`config.mk`:
```
export PLATFORM = asap7
export DESIGN_NAME = food_spawn_ctrl
export DESIGN_NICKNAME = d
export VERILOG_FILES = /design/src/rtl/snake_pkg.sv /design/src/rtl/rr_arbiter2.sv /design/src/rtl/food_spawn_ctrl.sv
export SDC_FILE = /design/constraint.sdc
export NUM_CORES = 1
export LEC_CHECK = 0
export BUFFER_PORTS_ARGS = -buffer_cell BUFx2_ASAP7_75t_R
export CAP_MARGIN = 15
export CORE_MARGIN = 1.2
export CORE_UTILIZATION = 50
export CORNER = TC
export CTS_BUF_LIST = BUFx4_ASAP7_75t_R BUFx8_ASAP7_75t_R BUFx16f_ASAP7_75t_R
export DETAILED_ROUTE_END_ITERATION = 10
export GPL_TIMING_DRIVEN = 0
export PLACE_DENSITY_LB_ADDON = 0.05
export SKIP_LAST_GASP = 1
export SYNTH_ARGS = -nofsm -noshare
export SYNTH_HDL_FRONTEND = slang
export SYNTH_HIERARCHICAL = 1
export SYNTH_MINIMUM_KEEP_SIZE = 0
export SYNTH_SLANG_ARGS = --single-unit
```
`constraint.sdc`:
```
# times in ps, capacitances in fF
create_clock -name clk -period 410 [get_ports clk]
set_clock_uncertainty 10 [all_clocks]
set_input_delay 82 -clock clk [delete_from_list [all_inputs] [get_ports clk]]
set_output_delay 82 -clock clk [all_outputs]
set_load 10 [all_outputs]
```
`src/rtl/snake_pkg.sv`:
```
// Shared board geometry, FSM state encoding and segment extraction helper
// for the two-player snake game.
package snake_pkg;

    localparam int MAX_LEN = 15;
    localparam int NUM_LEN = 10;
    localparam int WIDTH   = 32;
    localparam int HEIGHT  = 24;
    localparam int CELLS   = WIDTH * HEIGHT;
    localparam int LEN_W   = 4;

    typedef enum logic [1:0] {
        IDLE,
        DRAW,
        SCAN,
        CHECK
    } state_t;

    function automatic logic [NUM_LEN-1:0] seg_at(
        input logic [MAX_LEN*NUM_LEN-1:0] bus,
        input logic [LEN_W-1:0]           idx
    );
        return bus[idx*NUM_LEN +: NUM_LEN];
    endfunction

endpackage

```
`src/rtl/rr_arbiter2.sv`:
```
// Two-requester round-robin arbiter; the last-served pointer lives in the parent.
module rr_arbiter2 (
    input  logic [1:0] req,
    input  logic       last_gid,
    input  logic       en,
    output logic       gid,
    output logic       gnt_valid
);

    always_comb begin
        gnt_valid = en & (|req);
        // On contention the player not served last wins.
        gid       = (&req) ? ~last_gid : req[1];
    end

endmodule

```
`src/rtl/food_spawn_ctrl.sv`:
```
// Food placement sequencer: arbitrates eaten-food requests, draws candidates
// from the LFSR, scans both snakes and publishes a collision-free position.
module food_spawn_ctrl
    import snake_pkg::*;
#(
    parameter int MAX_TRIES  = 8,
    parameter int INIT_FOOD1 = 100,
    parameter int INIT_FOOD2 = 600
) (
    input  logic                       clk,
    input  logic                       rst_n,
    input  logic [1:0]                 req,
    input  logic [NUM_LEN-1:0]         rand_in,
    input  logic [MAX_LEN*NUM_LEN-1:0] snake1,
    input  logic [MAX_LEN*NUM_LEN-1:0] snake2,
    input  logic [LEN_W-1:0]           len1,
    input  logic [LEN_W-1:0]           len2,
    output logic [NUM_LEN-1:0]         food1,
    output logic [NUM_LEN-1:0]         food2,
    output logic [1:0]                 done,
    output logic                       busy
);

    localparam int                 TRY_W     = $clog2(MAX_TRIES + 1);
    localparam logic [TRY_W-1:0]   TRY_SAT   = TRY_W'(MAX_TRIES);
    localparam logic [NUM_LEN:0]   CELLS_X   = (NUM_LEN+1)'(CELLS);
    localparam logic [LEN_W-1:0]   SEG_LAST  = LEN_W'(MAX_LEN - 1);
    localparam logic [NUM_LEN-1:0] FOOD1_RST = NUM_LEN'(INIT_FOOD1);
    localparam logic [NUM_LEN-1:0] FOOD2_RST = NUM_LEN'(INIT_FOOD2);

    state_t             state;
    logic               gid_reg;
    logic               last_gid;
    logic [NUM_LEN-1:0] cand;
    logic [LEN_W-1:0]   seg;
    logic               hit;
    logic [TRY_W-1:0]   tries;

    logic               arb_gid;
    logic               arb_valid;
    logic [NUM_LEN:0]   cand_inc;
    logic [NUM_LEN-1:0] cand_wrap;
    logic               seg_hit;
    logic               bad;

    rr_arbiter2 u_arb (
        .req       (req),
        .last_gid  (last_gid),
        .en        (state == IDLE),
        .gid       (arb_gid),
        .gnt_valid (arb_valid)
    );

    // Linear probe wraps at the last board cell, and also at index overflow
    // so a probe starting off-board still returns to cell 0.
    assign cand_inc  = {1'b0, cand} + (NUM_LEN+1)'(1);
    assign cand_wrap = ((cand_inc == CELLS_X) || cand_inc[NUM_LEN]) ? '0
                                                                     : cand_inc[NUM_LEN-1:0];

    assign seg_hit = ((seg < len1) && (cand == seg_at(snake1, seg))) ||
                     ((seg < len2) && (cand == seg_at(snake2, seg)));

    assign bad = hit || ({1'b0, cand} >= CELLS_X) || (cand == food1) || (cand == food2);

    always_ff @(posedge clk or negedge rst_n) begin
        if (!rst_n) begin
            state    <= IDLE;
            gid_reg  <= 1'b0;
            last_gid <= 1'b0;
            cand     <= '0;
            seg      <= '0;
            hit      <= 1'b0;
            tries    <= '0;
            food1    <= FOOD1_RST;
            food2    <= FOOD2_RST;
            done     <= 2'b00;
            busy     <= 1'b0;
        end else begin
            done <= 2'b00;
            case (state)
                IDLE: begin
                    if (arb_valid) begin
                        gid_reg <= arb_gid;
                        busy    <= 1'b1;
                        state   <= DRAW;
                    end
                end
                DRAW: begin
                    cand  <= (tries < TRY_SAT) ? rand_in : cand_wrap;
                    seg   <= '0;
                    hit   <= 1'b0;
                    state <= SCAN;
                end
                SCAN: begin
                    hit <= hit | seg_hit;
                    seg <= seg + LEN_W'(1);
                    if (seg == SEG_LAST) begin
                        state <= CHECK;
                    end
                end
                CHECK: begin
                    if (bad) begin
                        if (tries < TRY_SAT) begin
                            tries <= tries + TRY_W'(1);
                        end
                        state <= DRAW;
                    end else begin
                        if (gid_reg) begin
                            food2 <= cand;
                        end else begin
                            food1 <= cand;
                        end
                        done     <= gid_reg ? 2'b10 : 2'b01;
                        tries    <= '0;
                        last_gid <= gid_reg;
                        busy     <= 1'b0;
                        state    <= IDLE;
                    end
                end
                default: begin
                    state <= IDLE;
                    busy  <= 1'b0;
                end
            endcase
        end
    end

endmodule

```
==> results.tsv, run 1 <==
stage	metric	value	unit
clock_network	htree_levels	2	
power	power.share.clock	0.039	
critical_path	r2r-start	seg[1]	
critical_path	cp.arrival	437	ps
timing	max_freq	2471	MHz
grt	grtUsageTotal	0.1586	
yosys	synth_fa_ha_area_frac	0.002804	
grt	grt_max_degree	47	
yosys	postSynthAreaPerCell	0.1132	um2
power	powerDensity	14920	nW/um2
yosys	yosysSeqAreaShare	0.1863	
route	dr.pass1.iters	4	
critical_path	r2r_setup_slack	5	ps
critical_path	crit_path_end	hit	
yosys	ys_ff_latch	46	
timing	final.period_utilization	0.9870	
critical_path	crit_start	seg[1]	
die	coreArea	183.7	um2
yosys	async_flop_share	1.000	
finish	stdcell_count	1326	
clock_network	clk_root_buffer_cell	BUFx4	
yosys	synthCells	827	
critical_path	crit_path_max_fanout	10	
yosys	synthXorXnorAreaFrac	0.04112	
yosys	synthFlopType	DFFASRHQNx1	
route	vias	9964	
timing	rsz0062_at_grt	false	
grt	busiest_layer	M2	
finish	largestRegisters	cand: 10 flops, food1: 10 flops, food2: 10 flops	
power	max-vdd-ir-drop	4.678	mV
power	p_comb_frac	0.822	
yosys	yosys.area_share.simple	0.3050	
finish	regArea	17.44	um2
power	p_sw	903.0	uW
clock_network	cts_buffer_depth	2	
power	p_leak	0.09842	uW
route	dr_wl_m3	1542	um
timing	setup_tns	0	ps
clock_network	clock_sinks	46	
grt	groute.layer.m2.usage	0.3059	
critical_path	worst-setup-path-type	flop to flop	
power	power	1864	uW
place	place.gp.congestion	0.6395	
yosys	syn-cell-area	93.60	um2
finish	nNetsFinal	1547	
grt	grt_pass1_wl	5099	um
timing	slew_headroom	0.3274	
timing	hold_violations	0	
die	die_x	16.08	um
outcome	status	complete, no violations	
route	drt-m2-wl	1056	um
finish	area_growth_syn_to_layout	33.47	%
power	p_sw_frac	0.4846	
flow_run	max-cap-violations	0	
grt	m3_usage	0.2993	
route	drcViolationCount	0	
power	p_int	960.4	uW
min_path	hold_depth	3	
route	wirelength	3516	um
critical_path	ff2ff_path_depth	10	
route	drt_iter0_drc	218	
clock_network	cts_made_buffers	5	
route	ant_nets	0	
route	via_per_inst	7.514	
grt	grt_pass1_vias	9260	
die	ioPinCount	345	
die	start_util	0.5095	
grt	grt_overflow_total	0	
min_path	hold_path.class	input pin to flop	
timing	setup_violations	0	
die	dieHeight	16.08	um
grt	grtUsagem4	0.08014	
critical_path	endpoint_kind	flop	
yosys	synth_compound_area_frac	0.3555	
yosys	synthDistinctLibCells	44	
critical_path	crit-reg2reg-capture	hit	
critical_path	critPathLaunchType	flop	
critical_path	required	442	ps
timing	max_slew.worst_pin.slew	215.2	ps
finish	drive_above_1_share	0.5400	
power	sequentialPowerShare	0.139	
clock_network	worstSkewPairLatency	59	ps
place	port_buffers	344	
place	dp.cells	1316	
die	num_rows	50	
yosys	ys_warn_count	33	
clock_network	cts.reportedPaths.clkPinSlew	27	ps
place	dp_hpwl	2951	um
timing	drv_slew	0	
finish	num-fill-cells	1222	
timing	finalCriticalPeriod	404.7	ps
yosys	synth_comb_area_leader	compound AO/OA/AOI/OAI gates	
finish	final_util	0.6801	
route	wl_m4	541	um
die	die-area	258.6	um2
clock_network	cts_tree	built	
finish	diodes	0	
route	wl_per_cell	2.652	um
finish	multi_input_area	65.99	um2
==> critical path, stage by stage (launching register included) <==
cell and delay, ps:
DFFASRHQNx1 80, INVx1 22, BUFx6f 27, BUFx4f 27, OA211x2 41, OR3x1 36
AOI21x1 20, OR3x1 21, AND5x1 40, AND5x1 42, OR3x2 18
==> layout by cell type, fill, tap and decap left out, drive strengths merged, types with 25 or more instances in the layout <==
master / count
OR2: 36
OA21: 36
OAI21: 29
NAND2: 137
INV: 86
OR3: 25
DFFASRHQN: 46
OA211: 49
AO21: 68
AND2: 58
BUF: 424
TIEHI: 46
==> power groups by stage <==
stage / Sequential, uW / Combinational, uW / Clock [uW]
global placement: 261 / 1490 / 0
floorplan: 255 / 1240 / 0
finish: 258 / 1530 / 73.3
global route: 262 / 1580 / 76.8
detailed placement: 262 / 1500 / 0
CTS: 258 / 1500 / 73.7
==> worst min path at each step <==
stage	startpoint	end	slack, ps
final	req[0]	gid_reg	40
after global routing	req[0]	gid_reg	40
after CTS	req[0]	gid_reg	39
after detailed placement	busy	busy	61
after floorplan	rst_n	food1[2]	45
after global placement	busy	busy	61
==> Yosys cell counts, types with 15 or more instances <==
cell         instances  area share
OA21x2              36       0.039
AND3x1              15       0.014
DFFASRHQNx1         46        0.19
OR3x1               24       0.022
NAND2x1            137        0.13
AO33x2              21       0.033
AND2x2              58       0.054
BUFx2               32       0.025
AO21x1              68       0.064
BUFx3               30       0.028
AO221x1             23       0.036
OR2x2               36       0.034
OA211x2             49       0.061
INVx1               82       0.038
XNOR2x2             23       0.039
OAI21x1             29       0.036
==> layout make-up <==
type | count | area share
multi-input combinational | 624 | 0.5282
inverter | 85 | 0.03046
tap | 100 | 0.02334
clock buffer | 7 | 0.005718
buffer | 70 | 0.05322
tie | 46 | 0.01610
timing repair buffer | 347 | 0.2028
sequential | 46 | 0.1396
clock inverter | 1 | 0.0005835
==> per-stage QoR <==
| stage | cell area [um2] | worst slack (ps) | hold WS, ps |
|---|---|---|---|
| after floorplan | 95.57 | 45.25 | 45.33 |
| after CTS | 124.4 | 0.7980 | 39.19 |
| after global routing | 124.9 | 0.9387 | 39.50 |
| after detailed placement | 123.6 | 5.592 | 60.57 |
| after global placement | 123.6 | 4.268 | 60.52 |
| final | 124.9 | 5.342 | 39.55 |
==> cell families (layout without fill, tap and decap cells) <==
| group | Yosys count | in the layout |
|---|---|---|
| xor+xnor | 24 | 24 |
| compound gates | 282 | 282 |
| fa+ha+maj | 2 | 2 |
| other cells | 1 | 46 |
| simple gates | 316 | 316 |
| buf+inv | 156 | 510 |
| flops | 46 | 46 |
==> timing repair <==
action                     in CTS  in global routing
resized for setup               0                 15
pin swaps                       0                  1
setup endpoints to repair       1                  2
hold buffers                    0                  0
setup buffers                   1                  2
==> routing by layer <==
layer  up-vias  share of wire
M5           8           0.11
M6           0        0.00028
M2        5072           0.30
M1        3692              -
M7           -              0
M3         941           0.44
M4         251           0.15
No activity file was read; power rests on OpenSTA's default activity.
==> run 2: changes to the inputs <==
--- a/config.mk
+++ b/config.mk
@@ -5,7 +5,8 @@
 export SDC_FILE = /design/constraint.sdc
 export NUM_CORES = 1
 export LEC_CHECK = 0
-export BUFFER_PORTS_ARGS = -buffer_cell BUFx2_ASAP7_75t_R
+export ABC_CLOCK_PERIOD_IN_PS = 410
+export BUFFER_PORTS_ARGS = -buffer_cell BUFx4_ASAP7_75t_R
 export CAP_MARGIN = 15
 export CORE_MARGIN = 1.2
 export CORE_UTILIZATION = 50
==> constraint.sdc (replaced) <==
# times in ps, capacitances in fF
create_clock -name clk -period 410 [get_ports clk]
set_clock_uncertainty 10 [all_clocks]
set_input_delay 41 -clock clk [delete_from_list [all_inputs] [get_ports clk]]
set_output_delay 41 -clock clk [all_outputs]
set_load 10 [all_outputs]
==> run 2 against run 1 <==
Against the previous run: non-clock buffer count unchanged; cell count about the same; core utilization increased by 5.3 points; worst setup slack got worse by 1.2 ps; highest routed layer unchanged; global-route usage rose by 0.41 points; register-to-register slack about the same; count of clock-buffer cells in the layout shrank 2; first-iteration DRC count up 19%; critical path depth shrank 2; clock power fell by 11%.
==> results.tsv, run 2 (synthesis results as in run 1) <==
stage	metric	value	unit	change
die	die-area	258.6	um2	unchanged
finish	layout_commonest_cell	BUFx4		
critical_path	endpoint_kind	flop		
grt	grt_pass1_vias	9610		+3.8%
grt	grtUsageTotal	0.1628		+0.004144
clock_network	cts_tree	built		
route	wl_per_cell	2.715	um	+2.4%
outcome	status	complete, no violations		
grt	m3_usage	0.3108		+0.01153
critical_path	cp.arrival	438	ps	+2 ps
timing	layout_setup_ws	4.132	ps	-1.211 ps
finish	final_cell_mix	349 x BUFx4, 137 x NAND2x1, 82 x INVx1, 68 x AO21x1, 58 x AND2x2		
die	start_util	0.5095		unchanged
critical_path	critPathSlowestCell	DFFASRHQNx1		
clock_network	worstSkewPairLatency	58	ps	about the same
critical_path	critPathLaunchType	flop		
timing	setup_violations	0		unchanged
place	dp_hpwl	3058	um	+3.6%
finish	stdcell_area	134.7	um2	+7.8%
place	pre_cts_ws	5.210	ps	-0.3826 ps
route	ant_nets	0		unchanged
route	wirelength	3598	um	+2.3%
critical_path	crit_chain	INVx1, AND3x1, AOI22x1, OA211x2, XNOR2x2, AND5x1, AND5x1, OR3x2		
critical_path	worst-setup-path-type	flop to flop		
clock_network	htree_levels	2		unchanged
timing	finalCriticalPeriod	405.9	ps	+1.211 ps
grt	groute.layer.m2.usage	0.3045		-0.001401
critical_path	required	443	ps	about the same
grt	grt_pass1_wl	5204	um	+2.1%
clock_network	cts_made_buffers	5		unchanged
route	vias	9963		-0.010%
timing	final.period_utilization	0.9899		+0.002953
route	drt_iter0_drc	259		+19%
timing	rsz0062_at_grt	false		
timing	max_slew.worst_pin.slew	121.2	ps	-94.07 ps
finish	nNetsFinal	1547		unchanged
clock_network	cts_buffer_depth	2		unchanged
timing	slew_headroom	0.6214		+0.2940
timing	drv_slew	0		unchanged
power	powerDensity	14150	nW/um2	-5.1%
critical_path	cpPeakStageDelay	81	ps	about the same
place	placed_area	133.6	um2	+8.1%
grt	grt_max_degree	47		unchanged
clock_network	cts.reportedPaths.clkPinSlew	25	ps	-2 ps
route	drcViolationCount	0		unchanged
die	die_x	16.08	um	unchanged
power	max-vdd-ir-drop	4.507	mV	-3.7%
timing	timing.hold.ws	2.302	ps	-37.24 ps
die	num_rows	50		unchanged
grt	busiest_layer	M3		
route	dr.pass1.iters	4		unchanged
power	power	1905	uW	+2.2%
place	place.gp.congestion	0.6258		-2.1%
place	port_buffers	344		unchanged
grt	grtUsagem4	0.08149		+0.001351
finish	area_growth_syn_to_layout	43.86	%	
finish	largestRegisters	cand: 10 flops, food1: 10 flops, food2: 10 flops		
flow_run	max-cap-violations	0		unchanged
timing	max_freq	2464	MHz	-0.30%
die	dieHeight	16.08	um	unchanged
route	via_per_inst	7.519		about the same
grt	grt_overflow_total	0		unchanged
min_path	hold_path.class	input pin to asynchronous set/reset pin		
finish	diodes	0		unchanged
timing	setup_tns	0	ps	unchanged
clock_network	clk_root_buffer_cell	BUFx4		
critical_path	crit_path_max_fanout	10		unchanged
die	ioPinCount	345		unchanged
clock_network	clock_sinks	46		unchanged
timing	hold_violations	0		unchanged
finish	drive_above_1_share	0.5380		-0.002008
critical_path	crit_top_cell	AND5x1		
power	p_leak	0.1156	uW	+17%
die	coreArea	183.7	um2	unchanged
[run 2: worst paths after layout]
path	from	end	slack, ps	cells after the start
worst max-delay path	seg[3]	hit	4	8
worst min-delay path	rst_n	food1[0]	2	2
worst max register to register	seg[3]	hit	4	8
worst min register to register	busy	busy	61	2
max in group asynchronous	rst_n	food1[2]	318	2
min in group clk	req[0]	gid_reg	5	3
[run 2: critical path: cells and delay by family (launching register included)]
| family | cells | cell delay [ps] |
|---|---|---|
| AND/OR/NAND/NOR | 4 | 151 |
| buffers and inverters | 1 | 53 |
| AO/OA/AOI/OAI | 2 | 64 |
| flip-flops | 1 | 81 |
| XOR/XNOR | 1 | 30 |
[run 2: metrics by stage]
step | utilization | cells
after floorplan | - | 872
after global placement | 0.7272 | 1316
after detailed placement | 0.7272 | 1316
after CTS | 0.7315 | 1325
after global routing | 0.7330 | 1325
final | 0.7330 | 1325
[run 2: report_power, final]
| part | total [uW] | internal (uW) | switching, uW |
|---|---|---|---|
| Combinational | 1580 | 764 | 818 |
| Sequential | 258 | 211 | 46.9 |
| Clock | 65.1 | 23.5 | 41.6 |
[run 2: per-layer routing]
layer / wire, um / up-vias / share of wire
M7: 0 / - / 0
M6: 4 / 0 / 0.0011
M5: 390 / 4 / 0.11
M4: 588 / 255 / 0.16
M3: 1594 / 1019 / 0.44
M2: 1019 / 4994 / 0.28
M1: - / 3691 / -
[run 2: timing repair]
item	CTS	global route
endpoints found under the hold margin	39	0
setup buffers	1	0
pin swaps	0	0
hold buffers	1	0
setup endpoints to repair	1	1
resized for setup	0	10
[run 2: layout make-up]
cell class	count	area, um2
fill	1086	49.05
clock buffer	5	0.5103
clock inverter	2	0.1166
sequential	46	17.44
tap	100	2.916
buffer	71	6.692
tie	46	2.012
inverter	85	3.776
timing repair buffer	346	35.27
multi-input combinational	624	65.93
==> run 3: changes to the inputs <==
--- a/config.mk
+++ b/config.mk
@@ -5,13 +5,14 @@
 export SDC_FILE = /design/constraint.sdc
 export NUM_CORES = 1
 export LEC_CHECK = 0
-export ABC_CLOCK_PERIOD_IN_PS = 410
+export ABC_CLOCK_PERIOD_IN_PS = 329
 export BUFFER_PORTS_ARGS = -buffer_cell BUFx4_ASAP7_75t_R
 export CAP_MARGIN = 15
 export CORE_MARGIN = 1.2
-export CORE_UTILIZATION = 50
+export CORE_UTILIZATION = 45
 export CORNER = TC
 export CTS_BUF_LIST = BUFx4_ASAP7_75t_R BUFx8_ASAP7_75t_R BUFx16f_ASAP7_75t_R
+export CTS_CLUSTER_SIZE = 40
 export DETAILED_ROUTE_END_ITERATION = 10
 export GPL_TIMING_DRIVEN = 0
 export PLACE_DENSITY_LB_ADDON = 0.05
==> constraint.sdc (replaced) <==
# times in ps, capacitances in fF
create_clock -name clk -period 329 [get_ports clk]
set_clock_uncertainty 10 [all_clocks]
set_input_delay 32.9 -clock clk [delete_from_list [all_inputs] [get_ports clk]]
set_output_delay 32.9 -clock clk [all_outputs]
set_load 5 [all_outputs]
==> run 3 against run 2 <==
Against the previous run: via count rose by 2.5%; largest power group unchanged; fmax rose by 3.6%; the flow now finishes with violations (negative setup slack); register-to-register slack got worse by 67 ps; critical path type unchanged; clock power rose by 26%; global-route usage fell by 0.66 points; wire length rose by 4.8%.
==> results.tsv, run 3 (synthesis results as in run 1) <==
stage	metric	value	unit	change
power	p_int	1407	uW	+41%
die	die-area	283.0	um2	+9.4%
timing	max_slew.worst_pin.slew	122.0	ps	+0.8349 ps
timing	layout_setup_ws	-62.91	ps	-67.04 ps
timing	timing.hold.ws	3.788	ps	+1.486 ps
finish	nNetsFinal	1589		+2.7%
timing	drv_slew	0		unchanged
grt	grtUsageTotal	0.1561		-0.006639
die	die_x	16.82	um	+4.6%
clock_network	worstSkewPairLatency	58	ps	about the same
critical_path	cpPeakStageDelay	79	ps	-2 ps
timing	final.period_utilization	1.191		+0.2013
finish	stdcell_area	142.4	um2	+5.8%
finish	final_util	0.7062		-0.02683
route	drt-m2-wl	1104	um	+8.3%
power	power.share.clock	0.033		about the same
finish	area_growth_syn_to_layout	52.15	%	
outcome	status	complete, but fails checks		
die	dieHeight	16.82	um	+4.6%
critical_path	critPathLaunchType	flop		
grt	grt_max_degree	43		-8.5%
finish	final_cell_mix	349 x BUFx4, 133 x NAND2x1, 79 x INVx1, 68 x AO21x1, 54 x AND2x2		
die	ioPinCount	345		unchanged
finish	drive_above_1_share	0.5643		+0.02637
route	drt_iter0_drc	268		+3.5%
clock_network	clk_root_buffer_cell	BUFx4		
route	routed.top_layer	M5		
clock_network	cts_made_buffers	5		unchanged
place	port_buffers	344		unchanged
place	placed_area	135.3	um2	+1.3%
critical_path	cp.arrival	424	ps	-14 ps
die	coreArea	201.7	um2	+9.8%
power	p_sw	1099	uW	+21%
finish	largestRegisters	cand: 10 flops, food1: 10 flops, food2: 10 flops		
route	vias	10215		+2.5%
power	max-vdd-ir-drop	6.848	mV	+52%
power	powerDensity	17590	nW/um2	+24%
route	ant_nets	0		unchanged
route	via_per_inst	7.451		-0.91%
route	wirelength	3772	um	+4.8%
timing	slew_headroom	0.6188		-0.002609
route	dr_wl_m3	1670	um	+4.8%
place	place.gp.congestion	0.6157		-1.6%
route	dr.pass1.iters	4		unchanged
place	dp_hpwl	3120	um	+2.0%
route	wl_m4	625	um	+6.3%
finish	multi_input_area	66.69	um2	+1.1%
min_path	hold_path.class	input pin to flop		
clock_network	cts_buffer_depth	2		unchanged
critical_path	required	361	ps	-81 ps
critical_path	critPathSlowestCell	DFFASRHQNx1		
power	p_leak	0.1293	uW	+12%
grt	grt_pass1_vias	9610		unchanged
clock_network	clock_sinks	46		unchanged
critical_path	r2r_setup_slack	-63	ps	-67 ps
timing	rsz0062_at_grt	true		
power	sequentialPowerShare	0.130		-0.006
timing	max_freq	2552	MHz	+3.6%
finish	regArea	17.44	um2	unchanged
power	p_sw_frac	0.4384		-0.03741
power	power	2506	uW	+32%
finish	layout_commonest_cell	BUFx4		
clock_network	cts.reportedPaths.clkPinSlew	25	ps	about the same
grt	grt_pass1_wl	5400	um	+3.8%
grt	grt_overflow_total	0		unchanged
critical_path	endpoint_kind	flop		
power	p_comb_frac	0.837		+0.007
timing	hold_violations	0		unchanged
timing	finalCriticalPeriod	391.9	ps	-13.96 ps
finish	num-fill-cells	1137		+4.7%
place	dp.cells	1320		+0.30%
critical_path	crit_path_max_fanout	10		unchanged
critical_path	worst-setup-path-type	flop to flop		
clock_network	cts_tree	built		
route	wl_per_cell	2.751	um	+1.3%
route	drcViolationCount	0		unchanged
die	start_util	0.4641		-0.04538
timing	setup_violations	22		+22
finish	diodes	0		unchanged
clock_network	htree_levels	2		unchanged
flow_run	max-cap-violations	0		unchanged
die	num_rows	52		+4.0%
finish	stdcell_count	1371		+3.5%
outcome	failed_checks	negative setup slack		
critical_path	crit_chain	INVx2, BUFx6f, BUFx12f, NAND2x1, OA211x2, OR4x1, AO21x1, XNOR2x2, AND5x1, OR3x2		
[run 3: worst paths after layout]
check | startpoint | endpoint | cells after the start
worst max-delay path | seg[0] | hit | 10
worst min-delay path | req[1] | gid_reg | 4
worst max register to register | seg[0] | hit | 10
worst min register to register | busy | busy | 2
max in group asynchronous | rst_n | food1[2] | 3
min in group asynchronous | rst_n | food2[0] | 3
[run 3: repair_timing]
| action | 4_1_cts | 5_1_grt |
|---|---|---|
| gates cloned | 4 | 1 |
| setup buffers | 32 | 3 |
| gates resized for setup | 46 | 15 |
| hold buffers | 4 | 0 |
| pin swaps | 12 | 16 |
| endpoints found under the setup margin | 26 | 25 |
| endpoints found under the hold margin | 41 | 0 |
[run 3: cell type report]
cell class                 instances  area share
buffer                            71     0.06532
multi-input combinational        624      0.4683
sequential                        46      0.1224
clock inverter                     2   0.0008190
timing repair buffer             388      0.2770
inverter                          85     0.02713
tap                              104     0.02129
clock buffer                       5    0.003583
tie                               46     0.01413
[run 3: metrics by stage]
step	setup WS [ps]	setup TNS [ps]
2_1_floorplan	-26.30	-26.30
3_3_place_gp	-69.81	-686.4
3_5_place_dp	-70.47	-708.6
4_1_cts	-59.45	-147.1
5_1_grt	-68.11	-411.0
6_report	-62.91	-219.3
[run 3: per-layer routing]
layer | up-vias | global-route usage
M6 | 0 | 0
M7 | - | 0
M4 | 251 | 0.08746
M3 | 1002 | 0.2979
M2 | 5187 | 0.2955
M1 | 3775 | -
M5 | 0 | 0.08911
[run 3: power by group through the flow]
stage / Sequential (uW) / Combinational, uW / Clock [uW]
4_1_cts: 324 / 2060 / 81.4
3_5_place_dp: 328 / 1910 / 0
3_3_place_gp: 327 / 1900 / 0
6_report: 326 / 2100 / 81.8
5_1_grt: 331 / 2160 / 85.7
2_1_floorplan: 319 / 1520 / 0
[run 3: critical path: cells and delay by family, from the launching register on]
family                 cells  cell delay (ps)
XOR/XNOR                   1               30
AND/OR/NAND/NOR            4              112
buffers and inverters      3               77
flip-flops                 1               79
AO/OA/AOI/OAI              2               63
